Note: the PDK is modified. The flow below ran on ASAP7 with modified .lib files, in which the cells' delays, pin capacitances and power were randomly rescaled. The results are therefore not those of the original ASAP7. The other PDK files (.lef, .gds, wire RC) are unchanged.

File: src/rtl/mem_bus_ctrl_if.sv
// CPU and memory-side signal bundle for mem_bus_ctrl.
// The slave modport is the controller; the master modport is the CPU plus the RAM/ROM arrays.
interface mem_bus_ctrl_if #(
    parameter int RAM_AW = 12,
    parameter int ROM_AW = 12
);
    logic              cpu_req;
    logic              cpu_we;
    logic [15:0]       cpu_addr;
    logic [7:0]        cpu_wdata;
    logic [7:0]        cpu_rdata;
    logic              cpu_ready;
    logic              ram_cs;
    logic              ram_we;
    logic [RAM_AW-1:0] ram_addr;
    logic [7:0]        ram_wdata;
    logic [7:0]        ram_rdata;
    logic              rom_cs;
    logic [ROM_AW-1:0] rom_addr;
    logic [7:0]        rom_rdata;
    logic              bus_err;
    logic              err_clr;

    modport slave (
        input  cpu_req, cpu_we, cpu_addr, cpu_wdata, ram_rdata, rom_rdata, err_clr,
        output cpu_rdata, cpu_ready, ram_cs, ram_we, ram_addr, ram_wdata, rom_cs, rom_addr, bus_err
    );

    modport master (
        output cpu_req, cpu_we, cpu_addr, cpu_wdata, ram_rdata, rom_rdata, err_clr,
        input  cpu_rdata, cpu_ready, ram_cs, ram_we, ram_addr, ram_wdata, rom_cs, rom_addr, bus_err
    );
endinterface

File: src/rtl/mem_bus_ctrl.sv
// 6502 memory-port bus controller: decodes RAM/ROM/unmapped space, inserts
// per-region wait states, returns read data with a one-cycle ready pulse.
module mem_bus_ctrl #(
    parameter int         RAM_AW        = 12,
    parameter int         ROM_AW        = 12,
    parameter int         RAM_WS        = 0,
    parameter int         ROM_WS        = 1,
    parameter logic [7:0] UNMAPPED_DATA = 8'hFF
) (
    input  logic          ph2,
    input  logic          resetb,
    mem_bus_ctrl_if.slave bus
);
    localparam logic [16:0] RAM_TOP  = 17'(1 << RAM_AW);
    localparam logic [16:0] ROM_BASE = 17'(65536 - (1 << ROM_AW));

    typedef enum logic [1:0] {S_IDLE, S_ACCESS, S_WAIT, S_DONE} state_t;
    typedef enum logic [1:0] {REG_RAM, REG_ROM, REG_NONE} region_t;

    state_t            r_state;
    region_t           r_region;
    logic              r_we;
    logic [3:0]        r_cnt;
    logic [7:0]        r_rdata;
    logic              r_ready;
    logic              r_ram_cs;
    logic              r_ram_we;
    logic [RAM_AW-1:0] r_ram_addr;
    logic [7:0]        r_ram_wdata;
    logic              r_rom_cs;
    logic [ROM_AW-1:0] r_rom_addr;
    logic              r_bus_err;

    region_t w_region;
    logic    w_illegal;

    always_comb begin
        w_region = REG_NONE;
        if ({1'b0, bus.cpu_addr} < RAM_TOP)
            w_region = REG_RAM;
        else if ({1'b0, bus.cpu_addr} >= ROM_BASE)
            w_region = REG_ROM;
    end

    // ROM writes and anything outside both arrays raise the sticky error.
    assign w_illegal = (w_region == REG_NONE) || ((w_region == REG_ROM) && bus.cpu_we);

    // Strobes are registered on the request edge so they are visible exactly during ACCESS.
    always_ff @(posedge ph2 or negedge resetb) begin
        if (!resetb) begin
            r_state     <= S_IDLE;
            r_region    <= REG_NONE;
            r_we        <= 1'b0;
            r_cnt       <= 4'd0;
            r_rdata     <= 8'd0;
            r_ready     <= 1'b0;
            r_ram_cs    <= 1'b0;
            r_ram_we    <= 1'b0;
            r_ram_addr  <= '0;
            r_ram_wdata <= 8'd0;
            r_rom_cs    <= 1'b0;
            r_rom_addr  <= '0;
            r_bus_err   <= 1'b0;
        end else begin
            r_ram_cs <= 1'b0;
            r_ram_we <= 1'b0;
            r_rom_cs <= 1'b0;
            r_ready  <= 1'b0;
            if (bus.err_clr)
                r_bus_err <= 1'b0;

            case (r_state)
                S_IDLE: begin
                    if (bus.cpu_req) begin
                        r_state     <= S_ACCESS;
                        r_region    <= w_region;
                        r_we        <= bus.cpu_we;
                        r_ram_addr  <= bus.cpu_addr[RAM_AW-1:0];
                        r_ram_wdata <= bus.cpu_wdata;
                        r_rom_addr  <= bus.cpu_addr[ROM_AW-1:0];
                        r_ram_cs    <= (w_region == REG_RAM);
                        r_ram_we    <= (w_region == REG_RAM) && bus.cpu_we;
                        r_rom_cs    <= (w_region == REG_ROM) && !bus.cpu_we;
                        if (w_illegal)
                            r_bus_err <= 1'b1;
                    end
                end
                S_ACCESS: begin
                    case (r_region)
                        REG_RAM: r_cnt <= 4'(RAM_WS);
                        REG_ROM: r_cnt <= 4'(ROM_WS);
                        default: r_cnt <= 4'd0;
                    endcase
                    r_state <= S_WAIT;
                end
                S_WAIT: begin
                    if (r_cnt == 4'd0) begin
                        if (!r_we) begin
                            case (r_region)
                                REG_RAM: r_rdata <= bus.ram_rdata;
                                REG_ROM: r_rdata <= bus.rom_rdata;
                                default: r_rdata <= UNMAPPED_DATA;
                            endcase
                        end
                        r_ready <= 1'b1;
                        r_state <= S_DONE;
                    end else begin
                        r_cnt <= r_cnt - 4'd1;
                    end
                end
                S_DONE:  r_state <= S_IDLE;
                default: r_state <= S_IDLE;
            endcase
        end
    end

    assign bus.cpu_rdata = r_rdata;
    assign bus.cpu_ready = r_ready;
    assign bus.ram_cs    = r_ram_cs;
    assign bus.ram_we    = r_ram_we;
    assign bus.ram_addr  = r_ram_addr;
    assign bus.ram_wdata = r_ram_wdata;
    assign bus.rom_cs    = r_rom_cs;
    assign bus.rom_addr  = r_rom_addr;
    assign bus.bus_err   = r_bus_err;
endmodule

File: src/flat_wrapper.sv
// flat-port wrapper written by rule: the top's interface ports become plain ports
module mem_bus_ctrl_flat 
#(
    parameter int         RAM_AW        = 12,
    parameter int         ROM_AW        = 12,
    parameter int         RAM_WS        = 0,
    parameter int         ROM_WS        = 1,
    parameter logic [7:0] UNMAPPED_DATA = 8'hFF
)
  (ph2, resetb, bus_cpu_req, bus_cpu_we, bus_cpu_addr, bus_cpu_wdata, bus_ram_rdata, bus_rom_rdata, bus_err_clr, bus_cpu_rdata, bus_cpu_ready, bus_ram_cs, bus_ram_we, bus_ram_addr, bus_ram_wdata, bus_rom_cs, bus_rom_addr, bus_bus_err);
  mem_bus_ctrl_if #(.RAM_AW(RAM_AW), .ROM_AW(ROM_AW)) bus_i ();
  input  logic ph2;
  input  logic resetb;
  input wire logic [$bits(bus_i.cpu_req)-1:0] bus_cpu_req;
  input wire logic [$bits(bus_i.cpu_we)-1:0] bus_cpu_we;
  input wire logic [$bits(bus_i.cpu_addr)-1:0] bus_cpu_addr;
  input wire logic [$bits(bus_i.cpu_wdata)-1:0] bus_cpu_wdata;
  input wire logic [$bits(bus_i.ram_rdata)-1:0] bus_ram_rdata;
  input wire logic [$bits(bus_i.rom_rdata)-1:0] bus_rom_rdata;
  input wire logic [$bits(bus_i.err_clr)-1:0] bus_err_clr;
  output wire logic [$bits(bus_i.cpu_rdata)-1:0] bus_cpu_rdata;
  output wire logic [$bits(bus_i.cpu_ready)-1:0] bus_cpu_ready;
  output wire logic [$bits(bus_i.ram_cs)-1:0] bus_ram_cs;
  output wire logic [$bits(bus_i.ram_we)-1:0] bus_ram_we;
  output wire logic [$bits(bus_i.ram_addr)-1:0] bus_ram_addr;
  output wire logic [$bits(bus_i.ram_wdata)-1:0] bus_ram_wdata;
  output wire logic [$bits(bus_i.rom_cs)-1:0] bus_rom_cs;
  output wire logic [$bits(bus_i.rom_addr)-1:0] bus_rom_addr;
  output wire logic [$bits(bus_i.bus_err)-1:0] bus_bus_err;
  assign bus_i.cpu_req = bus_cpu_req;
  assign bus_i.cpu_we = bus_cpu_we;
  assign bus_i.cpu_addr = bus_cpu_addr;
  assign bus_i.cpu_wdata = bus_cpu_wdata;
  assign bus_i.ram_rdata = bus_ram_rdata;
  assign bus_i.rom_rdata = bus_rom_rdata;
  assign bus_i.err_clr = bus_err_clr;
  assign bus_cpu_rdata = bus_i.cpu_rdata;
  assign bus_cpu_ready = bus_i.cpu_ready;
  assign bus_ram_cs = bus_i.ram_cs;
  assign bus_ram_we = bus_i.ram_we;
  assign bus_ram_addr = bus_i.ram_addr;
  assign bus_ram_wdata = bus_i.ram_wdata;
  assign bus_rom_cs = bus_i.rom_cs;
  assign bus_rom_addr = bus_i.rom_addr;
  assign bus_bus_err = bus_i.bus_err;
  mem_bus_ctrl #(.RAM_AW(RAM_AW), .ROM_AW(ROM_AW), .RAM_WS(RAM_WS), .ROM_WS(ROM_WS), .UNMAPPED_DATA(UNMAPPED_DATA)) u_core (.ph2(ph2), .resetb(resetb), .bus(bus_i));
endmodule
File: config.mk
export PLATFORM = asap7
export DESIGN_NAME = mem_bus_ctrl_flat
export DESIGN_NICKNAME = d
export VERILOG_FILES = /design/src/rtl/mem_bus_ctrl_if.sv /design/src/rtl/mem_bus_ctrl.sv /design/src/flat_wrapper.sv
export SDC_FILE = /design/constraint.sdc
export NUM_CORES = 1
export LEC_CHECK = 0
export BC_NLDM_LIB_FILES = /design/modified/asap7sc7p5t_AO_RVT_FF_nldm_211120.lib /design/modified/asap7sc7p5t_INVBUF_RVT_FF_nldm_220122.lib /design/modified/asap7sc7p5t_OA_RVT_FF_nldm_211120.lib /design/modified/asap7sc7p5t_SIMPLE_RVT_FF_nldm_211120.lib /design/modified/asap7sc7p5t_SEQ_RVT_FF_nldm_220123.lib
export BUFFER_PORTS_ARGS = -buffer_cell BUFx2_ASAP7_75t_R
export CORE_ASPECT_RATIO = 0.8
export CORE_MARGIN = 0.5
export CORE_UTILIZATION = 48
export CORNER = BC
export CTS_BUF_LIST = BUFx4_ASAP7_75t_R BUFx8_ASAP7_75t_R
export DETAILED_ROUTE_END_ITERATION = 8
export PLACE_DENSITY = 0.84
export SLEW_MARGIN = 20
export SYNTH_ARGS = -nofsm -noshare
export SYNTH_HDL_FRONTEND = slang
export SYNTH_SLANG_ARGS = --single-unit
File: constraint.sdc
# times in ps, capacitances in fF
create_clock -name ph2 -period 160 [get_ports ph2]
set_clock_uncertainty 20 [all_clocks]
set_input_delay 24 -clock ph2 [delete_from_list [all_inputs] [get_ports ph2]]
set_output_delay 24 -clock ph2 [all_outputs]
set_load 1 [all_outputs]
File: asap7_excerpts/config.mk
# Excerpt of asap7/config.mk
# The design's config.mk overrides what is set with ?=.
export DONT_USE_CELLS          = *x1p*_ASAP7* *xp*_ASAP7*
export DONT_USE_CELLS          += SDF* ICG*
export IO_PLACER_H             ?= M4
export IO_PLACER_V             ?= M5
export PLACE_DENSITY ?= 0.60
export MIN_ROUTING_LAYER       ?= M2
export MIN_CLK_ROUTING_LAYER   ?= M4
export MAX_ROUTING_LAYER       ?= M7
File: asap7_excerpts/tech.lef
# Excerpt of asap7/lef/asap7_tech_1x_201209.lef
LAYER M1
  TYPE ROUTING ;
  DIRECTION VERTICAL ;
  PITCH 0.036 ;
  WIDTH 0.018 ;
END M1
LAYER M2
  TYPE ROUTING ;
  DIRECTION HORIZONTAL ;
  WIDTH 0.018 ;
  PITCH 0.045 0.036 ;
END M2
LAYER M3
  TYPE ROUTING ;
  DIRECTION VERTICAL ;
  PITCH 0.036 ;
  WIDTH 0.018 ;
END M3
LAYER M4
  TYPE ROUTING ;
  DIRECTION HORIZONTAL ;
  PITCH 0.048 ;
  WIDTH 0.024 ;
END M4
LAYER M5
  TYPE ROUTING ;
  DIRECTION VERTICAL ;
  PITCH 0.048 ;
  WIDTH 0.024 ;
END M5
LAYER M6
  TYPE ROUTING ;
  DIRECTION HORIZONTAL ;
  PITCH 0.064 ;
  WIDTH 0.032 ;
END M6
LAYER M7
  TYPE ROUTING ;
  DIRECTION VERTICAL ;
  PITCH 0.064 ;
  WIDTH 0.032 ;
  TYPE ROUTING ;
  DIRECTION VERTICAL ;
END M7
# Excerpt of asap7/lef/asap7sc7p5t_28_R_1x_220121a.lef
SITE asap7sc7p5t
  CLASS CORE ;
  SIZE 0.054 BY 0.270 ;
END asap7sc7p5t
File: asap7_excerpts/setRC.tcl
# Excerpt of asap7/setRC.tcl
# Resistance in kohm and capacitance in fF, per um of wire. Final timing uses extracted values instead.
set_layer_rc -layer M2 -resistance 4.62311E-02 -capacitance 1.84542E-01
set_layer_rc -layer M3 -resistance 3.63251E-02 -capacitance 1.53955E-01
set_layer_rc -layer M4 -resistance 2.03083E-02 -capacitance 1.89434E-01
set_layer_rc -layer M5 -resistance 1.93005E-02 -capacitance 1.71593E-01
set_layer_rc -layer M6 -resistance 1.18619E-02 -capacitance 1.76146E-01
set_layer_rc -layer M7 -resistance 1.25311E-02 -capacitance 1.47030E-01
set_wire_rc -signal -resistance 3.23151E-02 -capacitance 1.73323E-01
set_wire_rc -clock -resistance 5.13971E-02 -capacitance 1.44549E-01
File: asap7_excerpts/modified/cells.lib
/* Modified .lib (not the original ASAP7 values) */
/* Excerpt of the modified library that the flow read. It holds, for a selection of cell families,
   the type with the most instances after synthesis of the first run. It also covers part of the
   worst setup path after layout of the first run. Some of that path's arcs have their delay table,
   with only the index points near the path's slews and loads. Further tables are examples, with
   their first few index points only. All files have the units and conditions of the first.
   Everything else is left out. */
/* /design/modified/asap7sc7p5t_AO_RVT_FF_nldm_211120.lib (modified) */
library (asap7sc7p5t_AO_RVT_FF_nldm_211120) {
  delay_model : table_lookup;
  capacitive_load_unit (1,ff);
  leakage_power_unit : "1pW";
  time_unit : "1ps";
  voltage_unit : "1V";
  nom_voltage : 0.77;
  lu_table_template (delay_template_7x7_x1) {
    variable_1 : input_net_transition;
    variable_2 : total_output_net_capacitance;
  }
  cell (AO21x2_ASAP7_75t_R) {
    area : 0.10206;
    leakage_power () {
      value : 66.0374;
    }
    pin (Y) {
      direction : output;
      function : "(A1 * A2) + (B)";
      timing () {
        related_pin : "A1";
        timing_sense : positive_unate;
        timing_type : combinational;
        cell_rise (delay_template_7x7_x1) {
          index_1 ("5, 10, 20");
          index_2 ("1.44, 2.88");
          values ( \
            "15.58, 18.2124", \
            "16.5436, 19.1754", \
            "18.3576, 20.9843" \
          );
        }
      }
    }
    pin (A1) {
      direction : input;
      capacitance : 0.737366;
    }
    pin (A2) {
      direction : input;
      capacitance : 0.756314;
    }
    pin (B) {
      direction : input;
      capacitance : 0.756615;
    }
  }
}
/* /design/modified/asap7sc7p5t_INVBUF_RVT_FF_nldm_220122.lib (modified) */
library (asap7sc7p5t_INVBUF_RVT_FF_nldm_211120) {
  lu_table_template (delay_template_7x7_x1) {
    variable_1 : input_net_transition;
    variable_2 : total_output_net_capacitance;
  }
  power_lut_template (power_template_7x7_x1) {
    variable_1 : input_transition_time;
    variable_2 : total_output_net_capacitance;
  }
  cell (BUFx2_ASAP7_75t_R) {
    area : 0.0729;
    leakage_power () {
      value : 68.7131;
    }
    pin (Y) {
      direction : output;
      function : "A";
    }
    pin (A) {
      direction : input;
      capacitance : 0.669369;
    }
  }
  cell (BUFx3_ASAP7_75t_R) {
    area : 0.08748;
    pin (Y) {
      direction : output;
      function : "A";
      timing () {
        related_pin : "A";
        timing_sense : positive_unate;
        timing_type : combinational;
        cell_rise (delay_template_7x7_x1) {
          index_1 ("20, 40");
          index_2 ("1.44, 2.88, 5.76");
          values ( \
            "17.2498, 19.0696, 22.2299", \
            "21.1427, 23.0301, 26.2259" \
          );
        }
      }
    }
    pin (A) {
      direction : input;
      capacitance : 0.804475;
    }
  }
  cell (INVx1_ASAP7_75t_R) {
    area : 0.04374;
    leakage_power () {
      value : 21.2005;
    }
    pin (Y) {
      direction : output;
      function : "!A";
      timing () {
        related_pin : "A";
        timing_sense : negative_unate;
        timing_type : combinational;
        cell_rise (delay_template_7x7_x1) {
          index_1 ("10, 20, 40, 80");
          index_2 ("1.44, 2.88, 5.76");
          values ( \
            "9.4742, 13.5953, 21.8028", \
            "12.479, 17.3602, 25.5721", \
            "16.6171, 23.156, 33.0573", \
            "22.4534, 31.1699, 44.4996" \
          );
        }
      }
      internal_power () {
        related_pin : "A";
        rise_power (power_template_7x7_x1) {
          index_1 ("5, 10, 20");
          index_2 ("0.72, 1.44");
          values ( \
            "0.168603, 0.173646", \
            "0.162336, 0.165371", \
            "0.164525, 0.165711" \
          );
        }
      }
    }
    pin (A) {
      direction : input;
      capacitance : 0.895668;
    }
  }
}
/* /design/modified/asap7sc7p5t_OA_RVT_FF_nldm_211120.lib (modified) */
library (asap7sc7p5t_OA_RVT_FF_nldm_211120) {
  lu_table_template (delay_template_7x7_x1) {
    variable_1 : input_net_transition;
    variable_2 : total_output_net_capacitance;
  }
  cell (OA31x2_ASAP7_75t_R) {
    area : 0.2187;
    leakage_power () {
      value : 90.4768;
    }
    pin (Y) {
      direction : output;
      function : "(A1 * B1) + (A2 * B1) + (A3 * B1)";
      timing () {
        related_pin : "A1";
        timing_sense : positive_unate;
        timing_type : combinational;
        cell_rise (delay_template_7x7_x1) {
          index_1 ("5, 10");
          index_2 ("1.44, 2.88, 5.76");
          values ( \
            "20.8406, 23.6035, 28.2269", \
            "22.1517, 24.9245, 29.5401" \
          );
        }
      }
    }
    pin (A1) {
      direction : input;
      capacitance : 0.957322;
    }
    pin (A2) {
      direction : input;
      capacitance : 0.961543;
    }
    pin (A3) {
      direction : input;
      capacitance : 1.13552;
    }
    pin (B1) {
      direction : input;
      capacitance : 0.545041;
    }
  }
}
/* /design/modified/asap7sc7p5t_SIMPLE_RVT_FF_nldm_211120.lib (modified) */
library (asap7sc7p5t_SIMPLE_RVT_FF_nldm_250407) {
  lu_table_template (delay_template_7x7) {
    variable_1 : input_net_transition;
    variable_2 : total_output_net_capacitance;
  }
  power_lut_template (power_template_7x7) {
    variable_1 : input_transition_time;
    variable_2 : total_output_net_capacitance;
  }
  cell (AND2x2_ASAP7_75t_R) {
    area : 0.08748;
    cell_leakage_power : 67.6282;
    leakage_power () {
      value : 67.6282;
    }
    pin (Y) {
      direction : output;
      function : "(A * B)";
      timing () {
        related_pin : "A";
        timing_sense : positive_unate;
        timing_type : combinational;
        cell_rise (delay_template_7x7) {
          index_1 ("5, 10");
          index_2 ("1.44, 2.88");
          values ( \
            "10.8483, 12.7058", \
            "11.5723, 13.4281" \
          );
        }
      }
      internal_power () {
        related_pin : "B";
        rise_power (power_template_7x7) {
          index_1 ("5, 10");
          index_2 ("1.44, 2.88");
          values ( \
            "0.56015, 0.578855", \
            "0.55168, 0.56803" \
          );
        }
      }
    }
    pin (A) {
      direction : input;
      capacitance : 0.797393;
    }
    pin (B) {
      direction : input;
      capacitance : 0.813586;
    }
  }
  cell (NAND2x1_ASAP7_75t_R) {
    area : 0.08748;
    cell_leakage_power : 46.7346;
    leakage_power () {
      value : 46.7346;
    }
    pin (Y) {
      direction : output;
      function : "(!A) + (!B)";
      timing () {
        related_pin : "A";
        timing_sense : negative_unate;
        timing_type : combinational;
        cell_rise (delay_template_7x7) {
          index_1 ("5, 10");
          index_2 ("0.72, 1.44");
          values ( \
            "5.89375, 7.41547", \
            "7.13942, 8.67023" \
          );
        }
      }
    }
    pin (A) {
      direction : input;
      capacitance : 1.07898;
    }
    pin (B) {
      direction : input;
      capacitance : 1.08055;
    }
  }
  cell (NOR2x1_ASAP7_75t_R) {
    area : 0.08748;
    cell_leakage_power : 32.111;
    leakage_power () {
      value : 32.111;
    }
    pin (Y) {
      direction : output;
      function : "(!A * !B)";
      timing () {
        related_pin : "A";
        timing_sense : negative_unate;
        timing_type : combinational;
        cell_rise (delay_template_7x7) {
          index_1 ("5, 10");
          index_2 ("0.72, 1.44, 2.88");
          values ( \
            "7.82545, 10.0042, 14.2655", \
            "9.23107, 11.4793, 15.762" \
          );
        }
      }
    }
    pin (A) {
      direction : input;
      capacitance : 1.37269;
    }
    pin (B) {
      direction : input;
      capacitance : 1.39128;
    }
  }
  cell (OR3x1_ASAP7_75t_R) {
    area : 0.08748;
    cell_leakage_power : 45.1402;
    leakage_power () {
      value : 45.1402;
    }
    pin (Y) {
      direction : output;
      function : "(A) + (B) + (C)";
      timing () {
        related_pin : "A";
        timing_sense : positive_unate;
        timing_type : combinational;
        cell_rise (delay_template_7x7) {
          index_1 ("5, 10");
          index_2 ("0.72, 1.44, 2.88");
          values ( \
            "9.78582, 11.8248, 15.6465", \
            "11.1644, 13.2059, 17.0349" \
          );
        }
      }
    }
    pin (A) {
      direction : input;
      capacitance : 0.699454;
    }
    pin (B) {
      direction : input;
      capacitance : 0.65611;
    }
    pin (C) {
      direction : input;
      capacitance : 0.691507;
    }
  }
  cell (TIEHIx1_ASAP7_75t_R) {
    area : 0.04374;
    cell_leakage_power : 0.44972;
    leakage_power () {
      value : 0.44972;
    }
    pin (H) {
      direction : output;
      function : "1";
    }
  }
  cell (XOR2x2_ASAP7_75t_R) {
    area : 0.16038;
    cell_leakage_power : 123.022;
    leakage_power () {
      value : 123.022;
    }
    pin (Y) {
      direction : output;
      function : "(A * !B) + (!A * B)";
      timing () {
        related_pin : "A";
        timing_sense : non_unate;
        timing_type : combinational;
        cell_rise (delay_template_7x7) {
          index_1 ("5, 10");
          index_2 ("1.44, 2.88");
          values ( \
            "14.552, 16.1806", \
            "15.4763, 17.1075" \
          );
        }
      }
    }
    pin (A) {
      direction : input;
      capacitance : 1.34437;
    }
    pin (B) {
      direction : input;
      capacitance : 1.46035;
    }
  }
}
/* /design/modified/asap7sc7p5t_SEQ_RVT_FF_nldm_220123.lib (modified) */
library (asap7sc7p5t_SEQ_RVT_FF_nldm_220123) {
  lu_table_template (delay_template_7x7) {
    variable_1 : input_net_transition;
    variable_2 : total_output_net_capacitance;
  }
  power_lut_template (passive_power_template_7x1) {
    variable_1 : input_transition_time;
  }
  cell (DFFASRHQNx1_ASAP7_75t_R) {
    area : 0.37908;
    leakage_power () {
      value : 93.4288;
    }
    pin (QN) {
      direction : output;
      function : "IQN";
      timing () {
        related_pin : "CLK";
        timing_sense : non_unate;
        timing_type : rising_edge;
        cell_fall (delay_template_7x7) {
          index_1 ("10, 20");
          index_2 ("1.44, 2.88, 5.76");
          values ( \
            "46.5955, 53.6069, 64.2966", \
            "49.699, 56.72, 67.4103" \
          );
        }
      }
    }
    pin (CLK) {
      direction : input;
      capacitance : 0.488057;
      internal_power () {
        when : "(!D * !RESETN * !SETN * !QN)";
        rise_power (passive_power_template_7x1) {
          index_1 ("5, 10");
          values ( \
            "0.31443, 0.30988" \
          );
        }
      }
    }
    pin (D) {
      direction : input;
      capacitance : 0.604726;
    }
    pin (RESETN) {
      direction : input;
      capacitance : 0.778822;
    }
    pin (SETN) {
      direction : input;
      capacitance : 1.12953;
    }
    ff (IQN,IQNN) {
      clear : "!SETN";
      clocked_on : "CLK";
      next_state : "!D";
      preset : "!RESETN";
    }
  }
}
Results with the modified .lib:
The excerpt's cells in the synthesized netlist of the first run
{ "synth_cells_by_type": {"columns": ["lib_cell", "count", "total_area_um2"], "rows": [
  ["DFFASRHQNx1", 42, 15.921],
  ["INVx1", 40, 1.750],
  ["AND2x2", 32, 2.799],
  ["AO21x2", 15, 1.531],
  ["BUFx2", 12, 0.875],
  ["OA31x2", 8, 1.750],
  ["NAND2x1", 4, 0.350],
  ["BUFx3", 2, 0.175],
  ["NOR2x1", 2, 0.175],
  ["OR3x1", 2, 0.175],
  ["XOR2x2", 1, 0.160],
  ["TIEHIx1", 1, 0.044],
  ["types not in the excerpt (19)", 55, 8.048],
  ["total", 216, 33.753]
]} }

Slew, load and delay along the final worst setup path of the first run
Loads are pin plus wire capacitance. Wire resistance can move a delay away from a plain table lookup.
{ "layout_launch": {"kind": "reg2out", "launch_clk_at_ps": 47.1} }
{ "layout_path_arcs": {"columns": ["lib_cell", "arc", "edge_in_out", "wire_delay_in_ps", "input_transition_ps", "load_fF", "cell_delay_ps", "out_arrival_ps"], "rows": [
  ["DFFASRHQNx1", "CLK -> QN", "rise -> fall", 0.0, 19.8, 2.62, 55.2, 102.3],
  ["INVx1", "A -> Y", "fall -> rise", 0.4, 29.0, 2.08, 16.7, 119.5],
  ["BUFx3", "A -> Y", "rise -> rise", 0.2, 21.4, 1.34, 17.4, 137.1]
]} }
{ "layout_capture": {"t_arrival_ps": 137.2, "t_required_ps": 116.0, "setup_slack_ps": -21.2} }

Results with the modified .lib:
==> results.json, run 1 <==
{
  "status": "complete, but fails checks",
  "violations": "setup timing",
  "nFillCells": 228,
  "synth-async-reset-ratio": 1.00,
  "reg2reg_from": "u_core.r_state[0]",
  "reg2regPathDepth": 5,
  "htreeDepth": 2,
  "wl_per_cell_um": 2.23,
  "wirelength_m2_um": 336,
  "p_seq_frac": 0.246,
  "internal_power_w": 0.00150,
  "layout_min_cycle_time_ps": 181,
  "clk_latency_ps": 49,
  "powerDensity_nw_per_um2": 45400,
  "grt_pass1_wl_um": 1540,
  "ys_warn_count": 1,
  "nNetsFinal": 519,
  "cts_buffers": 5,
  "synth_cell_types": 31,
  "worst_pin_slew_ps": 68.0,
  "via_count": 3439,
  "p_clk_frac": 0.080,
  "place_area_sq_um": 43.7,
  "coreArea_sq_um": 67.7,
  "dp_hpwl_um": 497,
  "setup_ws_ps": -21.2,
  "cp_cell_sequence": "INVx1 -> BUFx3",
  "rows": 27,
  "portBuffers": 89,
  "post-place-ws_ps": -18.4,
  "critical_path_depth": 2,
  "grt_usage": 0.144,
  "drtIter0Drc": 38,
  "place_inst": 395,
  "worstPathRequired_ps": 116,
  "routed_wl_um": 1180,
  "gr-total-overflow": 0,
  "antenna_cells": 0,
  "cp-start-kind": "flip-flop",
  "drive_above_1_share": 0.669,
  "synth-seq-area-share": 0.472,
  "grt_pass1_vias": 3107,
  "reg2reg_to": "u_core.r_cnt[0]",
  "synth_area_leaders": "DFFASRHQNx1 47%, AND2x2 8.3%, AO31x2 5.5%",
  "hold_end": "u_core.bus.ram_wdata[5]",
  "final_antenna_net_count": 0,
  "max_stage_delay_ps": 55,
  "m3WireLength_um": 620,
  "clockBufferDepth": 2,
  "relSlewSlack": 0.788,
  "drv_slew": 0,
  "synth_top_area_cell": "DFFASRHQNx1",
  "synth_flop_cell": "DFFASRHQNx1",
  "cpMaxStageDelayCell": "DFFASRHQNx1",
  "cp_max_fo": 2,
  "post-route-period-util": 1.13,
  "netlist_area_sq_um": 33.8,
  "cp_num_buf_inv": 2,
  "final_common_cell": "BUFx2",
  "synth_top_area_frac": 0.472,
  "start_util": 0.498,
  "clk_pin_slew_ps": 21,
  "dieArea_sq_um": 88.2,
  "syn_to_final_growth_pct": 68.1,
  "die_x_um": 10.4,
  "hold_violations": 0,
  "p_comb_frac": 0.675,
  "ioPinCount": 90,
  "synth.avg_cell_area_sq_um": 0.156,
  "max_clock_freq_mhz": 5520,
  "worstSetupPathType": "flip-flop to output pin",
  "routed-wl-m4_um": 154,
  "fin_cells": 529,
  "final_cell_area_sq_um": 56.7,
  "hold_path_depth": 5,
  "min_from": "bus_cpu_wdata[5]",
  "first_pass_iters": 3,
  "layout_common_cells": "131 x BUFx2, 84 x BUFx3, 42 x DFFASRHQNx1, 42 x TIEHIx1, 39 x INVx1",
  "cts_tree": "done",
  "rsz0062_at_grt": "true",
  "ir_drop_uv": 13900,
  "crit_family": "flip-flops",
  "power.switching_w": 0.00108,
  "die_h_um": 8.50,
  "finalSetupViolations": 85,
  "cts_sinks": 42,
  "hold_class": "input pin to flip-flop",
  "power_w": 0.00257,
  "synthCells": 216,
  "swShare": 0.418,
  "end_kind": "output pin",
  "leakage_nw": 22.6,
  "via_per_inst": 6.50,
  "ys_ff_latch": 42,
  "gp_congestion": 0.550,
  "root_buffer": "BUFx4",
  "drc": 0,
  "worstPathArrival_ps": 137,
  "grt_max_degree": 19,
  "ff2ff_setup_slack_ps": -21,
  "max_cap_violations": 0,
  "final_util": 0.838
}
cell usage after synthesis (2+ instances only):
cell type    count
BUFx3            2
AND2x2          32
DFFASRHQNx1     42
NAND2x1          4
AND3x1           2
OAI22x1          2
BUFx12f          4
BUFx6f           4
NOR2x1           2
OR3x1            2
INVx1           40
BUFx2           12
NAND3x2          2
AO21x1          15
AO31x2           8
OA211x2          2
AO21x2          15
OA31x2           8
AND4x1           6
cells by family after synthesis:
kind of cell              count (synthesis)  synth area share
buffers and inverters                    63             0.135
and+or+nand+nor                          56             0.168
AOI/OAI and AO/OA                        53             0.219
DFF                                      42             0.472
xor gates and xnor gates                  1           0.00475
other                                     1           0.00130
what timing repair did:
action	4_1_cts	5_1_grt
cloned	5	1
endpoints found under the hold margin	77	0
pin swaps	31	14
hold buffers	87	0
setup buffers	21	12
endpoints found under the setup margin	85	85
gates resized for setup	58	13
layout make-up:
type                            count  area, sq um  area share
Clock inverter                      3        0.175     0.00308
Clock buffer                        5        0.510     0.00900
Timing Repair Buffer              226         18.9       0.332
Tap cell                           54         1.57      0.0278
Tie cell                           42         1.84      0.0324
Inverter                           41         1.97      0.0347
Sequential cell                    42         15.9       0.281
Multi-Input combinational cell    115         15.8       0.278
Timing Repair inverter              1        0.117     0.00206
power groups by stage:
stage / sequential, W / combinational, W / clock, W
finish: 0.000632 / 0.00174 / 0.000206
detailed placement: 0.000629 / 0.00121 / 0
global route: 0.000635 / 0.00177 / 0.000215
global placement: 0.000627 / 0.00120 / 0
CTS: 0.000619 / 0.00154 / 0.000200
floorplan: 0.000636 / 0.000999 / 0
flip-flops by register name (all words and copies together), names as in the netlist:
signal and cells:
u_core.r_region 2, u_core.bus.cpu_rdata 8, u_core.bus.rom_cs 1, u_core.r_we 1, u_core.bus.ram_addr 12, u_core.bus.ram_we 1
u_core.r_state 2, u_core.bus.ram_cs 1, u_core.bus.ram_wdata 8, u_core.bus.cpu_ready 1, u_core.r_cnt 4, u_core.bus.bus_err 1
how the worst max path moves through the flow:
stage | startpoint | to | slack (ps)
final | u_core.bus.ram_addr[6] | bus_ram_addr[6] | -21
after floorplan | u_core.r_cnt[2] | u_core.bus.cpu_rdata[0] | -14
after global routing | u_core.bus.ram_addr[6] | bus_ram_addr[6] | -25
after global placement | u_core.r_state[0] | u_core.bus.ram_addr[2] | -16
after detailed placement | u_core.r_state[0] | u_core.bus.ram_addr[0] | -18
after CTS | u_core.bus.ram_addr[6] | bus_ram_addr[6] | -14
per-stage QoR:
step / TNS [ps] / hold WS [ps]
detailed placement: -511 / 11.1
global route: -1242 / 0.227
global placement: -439 / 10.8
floorplan: -325 / -24.6
CTS: -646 / 1.67
finish: -1039 / 1.46
layer usage:
metal	share of wire	up-vias	global-route usage
M1	-	1162	-
M3	0.52	365	0.317
M7	0	-	0
M6	0	0	0
M5	0.059	0	0.0359
M2	0.28	1823	0.308
M4	0.13	89	0.0332
worst min-delay path, delay by kind of cell:
family          cells  cell delay [ps]
compound gates      1               12
buf+inv             3               38
simple gates        1               10
Note: power is estimated with default switching activity, not from simulation.
==> run 2, diff against run 1 <==
--- a/config.mk
+++ b/config.mk
@@ -7,12 +7,12 @@
 export LEC_CHECK = 0
 export BC_NLDM_LIB_FILES = /design/modified/asap7sc7p5t_AO_RVT_FF_nldm_211120.lib /design/modified/asap7sc7p5t_INVBUF_RVT_FF_nldm_220122.lib /design/modified/asap7sc7p5t_OA_RVT_FF_nldm_211120.lib /design/modified/asap7sc7p5t_SIMPLE_RVT_FF_nldm_211120.lib /design/modified/asap7sc7p5t_SEQ_RVT_FF_nldm_220123.lib
 export BUFFER_PORTS_ARGS = -buffer_cell BUFx2_ASAP7_75t_R
-export CORE_ASPECT_RATIO = 0.8
 export CORE_MARGIN = 0.5
 export CORE_UTILIZATION = 48
 export CORNER = BC
 export CTS_BUF_LIST = BUFx4_ASAP7_75t_R BUFx8_ASAP7_75t_R
 export DETAILED_ROUTE_END_ITERATION = 8
+export HOLD_SLACK_MARGIN = 10.0
 export PLACE_DENSITY = 0.84
 export SLEW_MARGIN = 20
 export SYNTH_ARGS = -nofsm -noshare
Results with the modified .lib:
==> run 2 against run 1 <==
Net effect:
- critical endpoint is now bus_ram_addr[0]
- cell count up 5.5%
- clock power about the same
- critical path type unchanged
- the flow still finishes with violations (setup timing)
- sequential power decreased by 0.9%
==> results.json, run 2 (same netlist as run 1, synthesis figures left out) <==
{
  "hold_violations": 0,
  "max_stage_delay_ps": 50,
  "end_kind": "output pin",
  "grt_usage": 0.134,
  "layout_common_cells": "166 x BUFx2, 76 x BUFx3, 42 x DFFASRHQNx1, 42 x TIEHIx1, 38 x INVx1",
  "status": "complete, but fails checks",
  "htreeDepth": 2,
  "worstPathRequired_ps": 116,
  "clk_pin_slew_ps": 21,
  "clk_latency_ps": 47,
  "portBuffers": 89,
  "final_cell_area_sq_um": 57.8,
  "die_h_um": 9.39,
  "internal_power_w": 0.00143,
  "gp_congestion": 0.565,
  "fin_hold_ws_ps": 10.7,
  "worstSetupPathType": "flip-flop to output pin",
  "root_buffer": "BUFx4",
  "via_per_inst": 6.04,
  "dieArea_sq_um": 88.1,
  "seq_area_sq_um": 15.9,
  "place_inst": 400,
  "final_antenna_net_count": 0,
  "p_seq_frac": 0.257,
  "use_m2": 0.249,
  "layout_min_cycle_time_ps": 179,
  "fin_cells": 558,
  "start_util": 0.501,
  "gr-usage-m4": 0.0378,
  "via_count": 3368,
  "drtIter0Drc": 38,
  "syn_to_final_growth_pct": 71.1,
  "power.switching_w": 0.00101,
  "dp_hpwl_um": 470,
  "wl_per_cell_um": 1.94,
  "relSlewSlack": 0.791,
  "place_area_sq_um": 43.7,
  "post-route-period-util": 1.12,
  "cp-start-kind": "flip-flop",
  "worstPathArrival_ps": 135,
  "drc": 0,
  "nFillCells": 235,
  "max_cap_violations": 0,
  "p_comb_frac": 0.660,
  "m3_usage": 0.323,
  "worst_pin_slew_ps": 67.0,
  "grt_max_degree": 20,
  "leakage_nw": 22.7,
  "gr-total-overflow": 0,
  "cpMaxStageDelayCell": "DFFASRHQNx1",
  "clockBufferDepth": 2,
  "grt_pass1_vias": 3163,
  "powerDensity_nw_per_um2": 42300,
  "top_usage_layer": "M3",
  "cp_max_fo": 3,
  "ir_drop_uv": 11500,
  "p_clk_frac": 0.084,
  "hold_class": "input pin to flip-flop",
  "cp_cell_sequence": "INVx1 -> BUFx3",
  "nNetsFinal": 542,
  "multiInputGateArea_sq_um": 15.6,
  "crit_family": "flip-flops",
  "drv_slew": 0,
  "antenna_cells": 0,
  "rows": 30,
  "swShare": 0.414,
  "grt_pass1_wl_um": 1470,
  "drive_above_1_share": 0.685,
  "die_x_um": 9.39,
  "routed_wl_um": 1080,
  "max_clock_freq_mhz": 5580,
  "finalSetupViolations": 84,
  "ioPinCount": 90,
  "cp_num_buf_inv": 2,
  "final_common_cell": "BUFx2",
  "first_pass_iters": 4,
  "largest_reg_flops": 12,
  "violations": "setup timing",
  "rsz0062_at_grt": "true",
  "setup_ws_ps": -19.1,
  "cts_sinks": 42,
  "cts_tree": "done",
  "cts_buffers": 5,
  "coreArea_sq_um": 67.4
}
## run 2: cell count changes in the layout (fill, tap and decap cells not counted), moves of 2 or more
cell	before	now
BUFx6f	8	6
BUFx12f	3	1
BUFx2	131	166
BUFx3	84	76
INVx2	2	4
## run 2: layout make-up
class	instances	area share
timing repair buffer	249	0.344
tap	60	0.0303
timing repair inverter	1	0.00151
multi-input combinational	115	0.271
inverter	41	0.0336
tie	42	0.0318
clock inverter	3	0.00303
clock buffer	5	0.00884
sequential	42	0.276
## run 2: final timing paths
path | startpoint | end | slack (ps) | cells past startpoint
worst max-delay path | u_core.bus.ram_addr[0] | bus_ram_addr[0] | -19 | 2
worst min-delay path | bus_rom_rdata[1] | u_core.bus.cpu_rdata[1] | 11 | 5
worst max register to register | u_core.r_state[0] | u_core.r_cnt[2] | -17 | 5
worst min register to register | u_core.bus.ram_wdata[4] | u_core.bus.ram_wdata[4] | 36 | 2
max in group asynchronous | resetb | u_core.bus.cpu_ready | 47 | 7
min in group asynchronous | resetb | u_core.bus.cpu_rdata[4] | 22 | 6
## run 2: what timing repair did
action | 4_1_cts | 5_1_grt
cloned | 5 | 2
hold buffers | 101 | 20
endpoints found under the hold margin | 77 | 20
setup buffers | 13 | 9
resized for setup | 50 | 10
setup endpoints to repair | 85 | 86
pin swaps | 11 | 21
## run 2: power groups by stage
stage / clock network [W] / registers (W) / logic [W]
global route: 0.000212 / 0.000631 / 0.00165
floorplan: 0 / 0.000636 / 0.000999
finish: 0.000204 / 0.000626 / 0.00161
CTS: 0.000200 / 0.000616 / 0.00144
global placement: 0 / 0.000626 / 0.00118
detailed placement: 0 / 0.000628 / 0.00119
## run 2: worst register-to-register path, stage by stage (launching register included)
cell and delay, ps:
DFFASRHQNx1 52, BUFx3 24, BUFx6f 19, AND4x1 16, AO22x1 17, AO21x1 15
## run 2: routing by layer
| layer | up-vias | wire (um) |
|---|---|---|
| M1 | 1209 | - |
| M2 | 1811 | 310 |
| M7 | - | 0 |
| M4 | 58 | 104 |
| M3 | 290 | 623 |
| M6 | 0 | 0 |
| M5 | 0 | 42 |
## run 2: metrics by stage
step	total power (W)	setup TNS, ps	setup slack [ps]	util
6_report	0.00244	-893	-19.1	0.857
3_5_place_dp	0.00182	-471	-17.1	0.648
5_1_grt	0.00249	-1153	-21.5	0.857
4_1_cts	0.00226	-739	-15.8	0.812
2_1_floorplan	0.00163	-325	-13.8	-
3_3_place_gp	0.00181	-412	-14.9	0.648
==> run 3, diff against run 2 <==
--- a/config.mk
+++ b/config.mk
@@ -14,6 +14,7 @@
 export DETAILED_ROUTE_END_ITERATION = 8
 export HOLD_SLACK_MARGIN = 10.0
 export PLACE_DENSITY = 0.84
+export SETUP_SLACK_MARGIN = 20.0
 export SLEW_MARGIN = 20
 export SYNTH_ARGS = -nofsm -noshare
 export SYNTH_HDL_FRONTEND = slang
Results with the modified .lib:
==> run 3 against run 2 <==
Net effect:
- highest routed layer unchanged
- sequential share of layout area fell by 0.76 points
- sequential cell count did not move
- the run still ends with setup timing unresolved
- worst hold slack got worse by 1.2 ps
- power rose by 6.6%
- register-to-register slack lost 5 ps
==> results.json, run 3 (same netlist as run 1, synthesis figures left out) <==
{
  "largest_reg_flops": 12,
  "portBuffers": 89,
  "gp_congestion": 0.565,
  "nNetsFinal": 556,
  "worstPathRequired_ps": 116,
  "gr-total-overflow": 0,
  "final_common_cell": "BUFx2",
  "max_stage_delay_ps": 54,
  "grt_pass1_wl_um": 1600,
  "clockBufferDepth": 2,
  "ff2ff_setup_slack_ps": -22,
  "antenna_cells": 0,
  "grt_max_degree": 19,
  "ir_drop_uv": 11100,
  "cts_tree": "done",
  "routed_wl_um": 1320,
  "drive_above_1_share": 0.697,
  "worstSetupPathType": "flip-flop to output pin",
  "powerDensity_nw_per_um2": 43800,
  "htreeDepth": 2,
  "post-route-period-util": 1.17,
  "dieArea_sq_um": 88.1,
  "wirelength_m2_um": 342,
  "place_area_sq_um": 43.5,
  "cts_sinks": 42,
  "coreArea_sq_um": 67.4,
  "power_w": 0.00260,
  "dp_hpwl_um": 475,
  "drtIter0Drc": 25,
  "rows": 30,
  "hold_violations": 0,
  "rsz0062_at_grt": "true",
  "cp_max_fo": 3,
  "via_count": 3671,
  "ioPinCount": 90,
  "first_pass_iters": 4,
  "setup_ws_ps": -26.6,
  "start_util": 0.501,
  "relSlewSlack": 0.773,
  "grt_pass1_vias": 3314,
  "m3_usage": 0.354,
  "finalSetupViolations": 84,
  "drc": 0,
  "status": "complete, but fails checks",
  "clk_latency_ps": 48,
  "place_inst": 399,
  "max_clock_freq_mhz": 5360,
  "final_antenna_net_count": 0,
  "worst_pin_slew_ps": 72.6,
  "fin_cells": 572,
  "top_usage_layer": "M3",
  "cp-start-kind": "flip-flop",
  "cpMaxStageDelayCell": "DFFASRHQNx1",
  "layout_common_cells": "166 x BUFx2, 88 x BUFx3, 42 x DFFASRHQNx1, 42 x TIEHIx1, 38 x INVx1",
  "cp_cell_sequence": "INVx1 -> BUFx3",
  "layout_min_cycle_time_ps": 187,
  "root_buffer": "BUFx4",
  "leakage_nw": 23.8,
  "m3WireLength_um": 727,
  "nFillCells": 195,
  "wl_per_cell_um": 2.30,
  "violations": "setup timing",
  "cts_buffers": 5,
  "drv_slew": 0,
  "die_x_um": 9.39,
  "worstPathArrival_ps": 143,
  "use_m2": 0.287,
  "routed-wl-m4_um": 171,
  "gr-usage-m4": 0.0392,
  "clk_pin_slew_ps": 22,
  "max_cap_violations": 0,
  "cp_num_buf_inv": 2,
  "grt_usage": 0.149,
  "via_per_inst": 6.42,
  "die_h_um": 9.39,
  "hold_class": "input pin to async pin",
  "end_kind": "output pin",
  "syn_to_final_growth_pct": 75.9,
  "final_cell_area_sq_um": 59.4,
  "crit_family": "flip-flops"
}
run 3: area by class of cell:
cell class                      count  area (sq um)  area share
Tap cell                           60          1.75      0.0295
Clock inverter                      2         0.131     0.00221
Inverter                           41          1.92      0.0324
Multi-Input combinational cell    116          16.0       0.270
Tie cell                           42          1.84      0.0309
Timing Repair Buffer              262          21.1       0.355
Timing Repair inverter              1         0.117     0.00196
Clock buffer                        6         0.612      0.0103
Sequential cell                    42          15.9       0.268
run 3: power by group:
| part | leakage, nW | switching [W] | total, W | internal [W] |
|---|---|---|---|---|
| combinational | 21.0 | 0.000866 | 0.00174 | 0.000877 |
| clock | 0.414 | 0.000148 | 0.000225 | 0.0000770 |
| sequential | 2.35 | 0.0000864 | 0.000634 | 0.000548 |
run 3: final timing paths:
path / start / to / cells after the start
hold / removal: resetb / u_core.bus.cpu_rdata[1] / 5
hold reg to reg: u_core.bus.ram_wdata[6] / u_core.bus.ram_wdata[6] / 2
setup / recovery: u_core.bus.ram_addr[7] / bus_rom_addr[7] / 2
max in group asynchronous: resetb / u_core.r_cnt[2] / 6
min in group ph2: bus_rom_rdata[1] / u_core.bus.cpu_rdata[1] / 5
setup reg to reg: u_core.r_state[0] / u_core.r_cnt[2] / 5
run 3: worst register-to-register path, stage delays in order, from the launching register on:
cell and delay (ps):
DFFASRHQNx1 57, BUFx6f 22, BUFx12f 17, AND4x1 17, AO22x2 18, AO21x1 15
run 3: metrics by stage:
step	hold slack (ps)	utilization	TNS, ps	setup WS [ps]
global route	9.79	0.882	-1359	-27.0
floorplan	-24.6	-	-325	-13.8
finish	9.49	0.882	-1223	-26.6
global placement	10.8	0.646	-313	-11.5
detailed placement	11.2	0.646	-321	-12.4
CTS	1.45	0.834	-756	-15.4
run 3: repair_timing:
action                     4_1_cts  5_1_grt
setup buffers                   20       15
resized for setup               66        7
pin swaps                       18       15
hold endpoints to repair        78       21
hold buffers                   101       21
setup endpoints to repair       87       87
gates cloned                     7        1
run 3: routing by layer:
layer	up-vias	part of all wire
M7	-	0
M5	0	0.058
M2	1917	0.26
M4	89	0.13
M3	426	0.55
M1	1239	-
M6	0	0
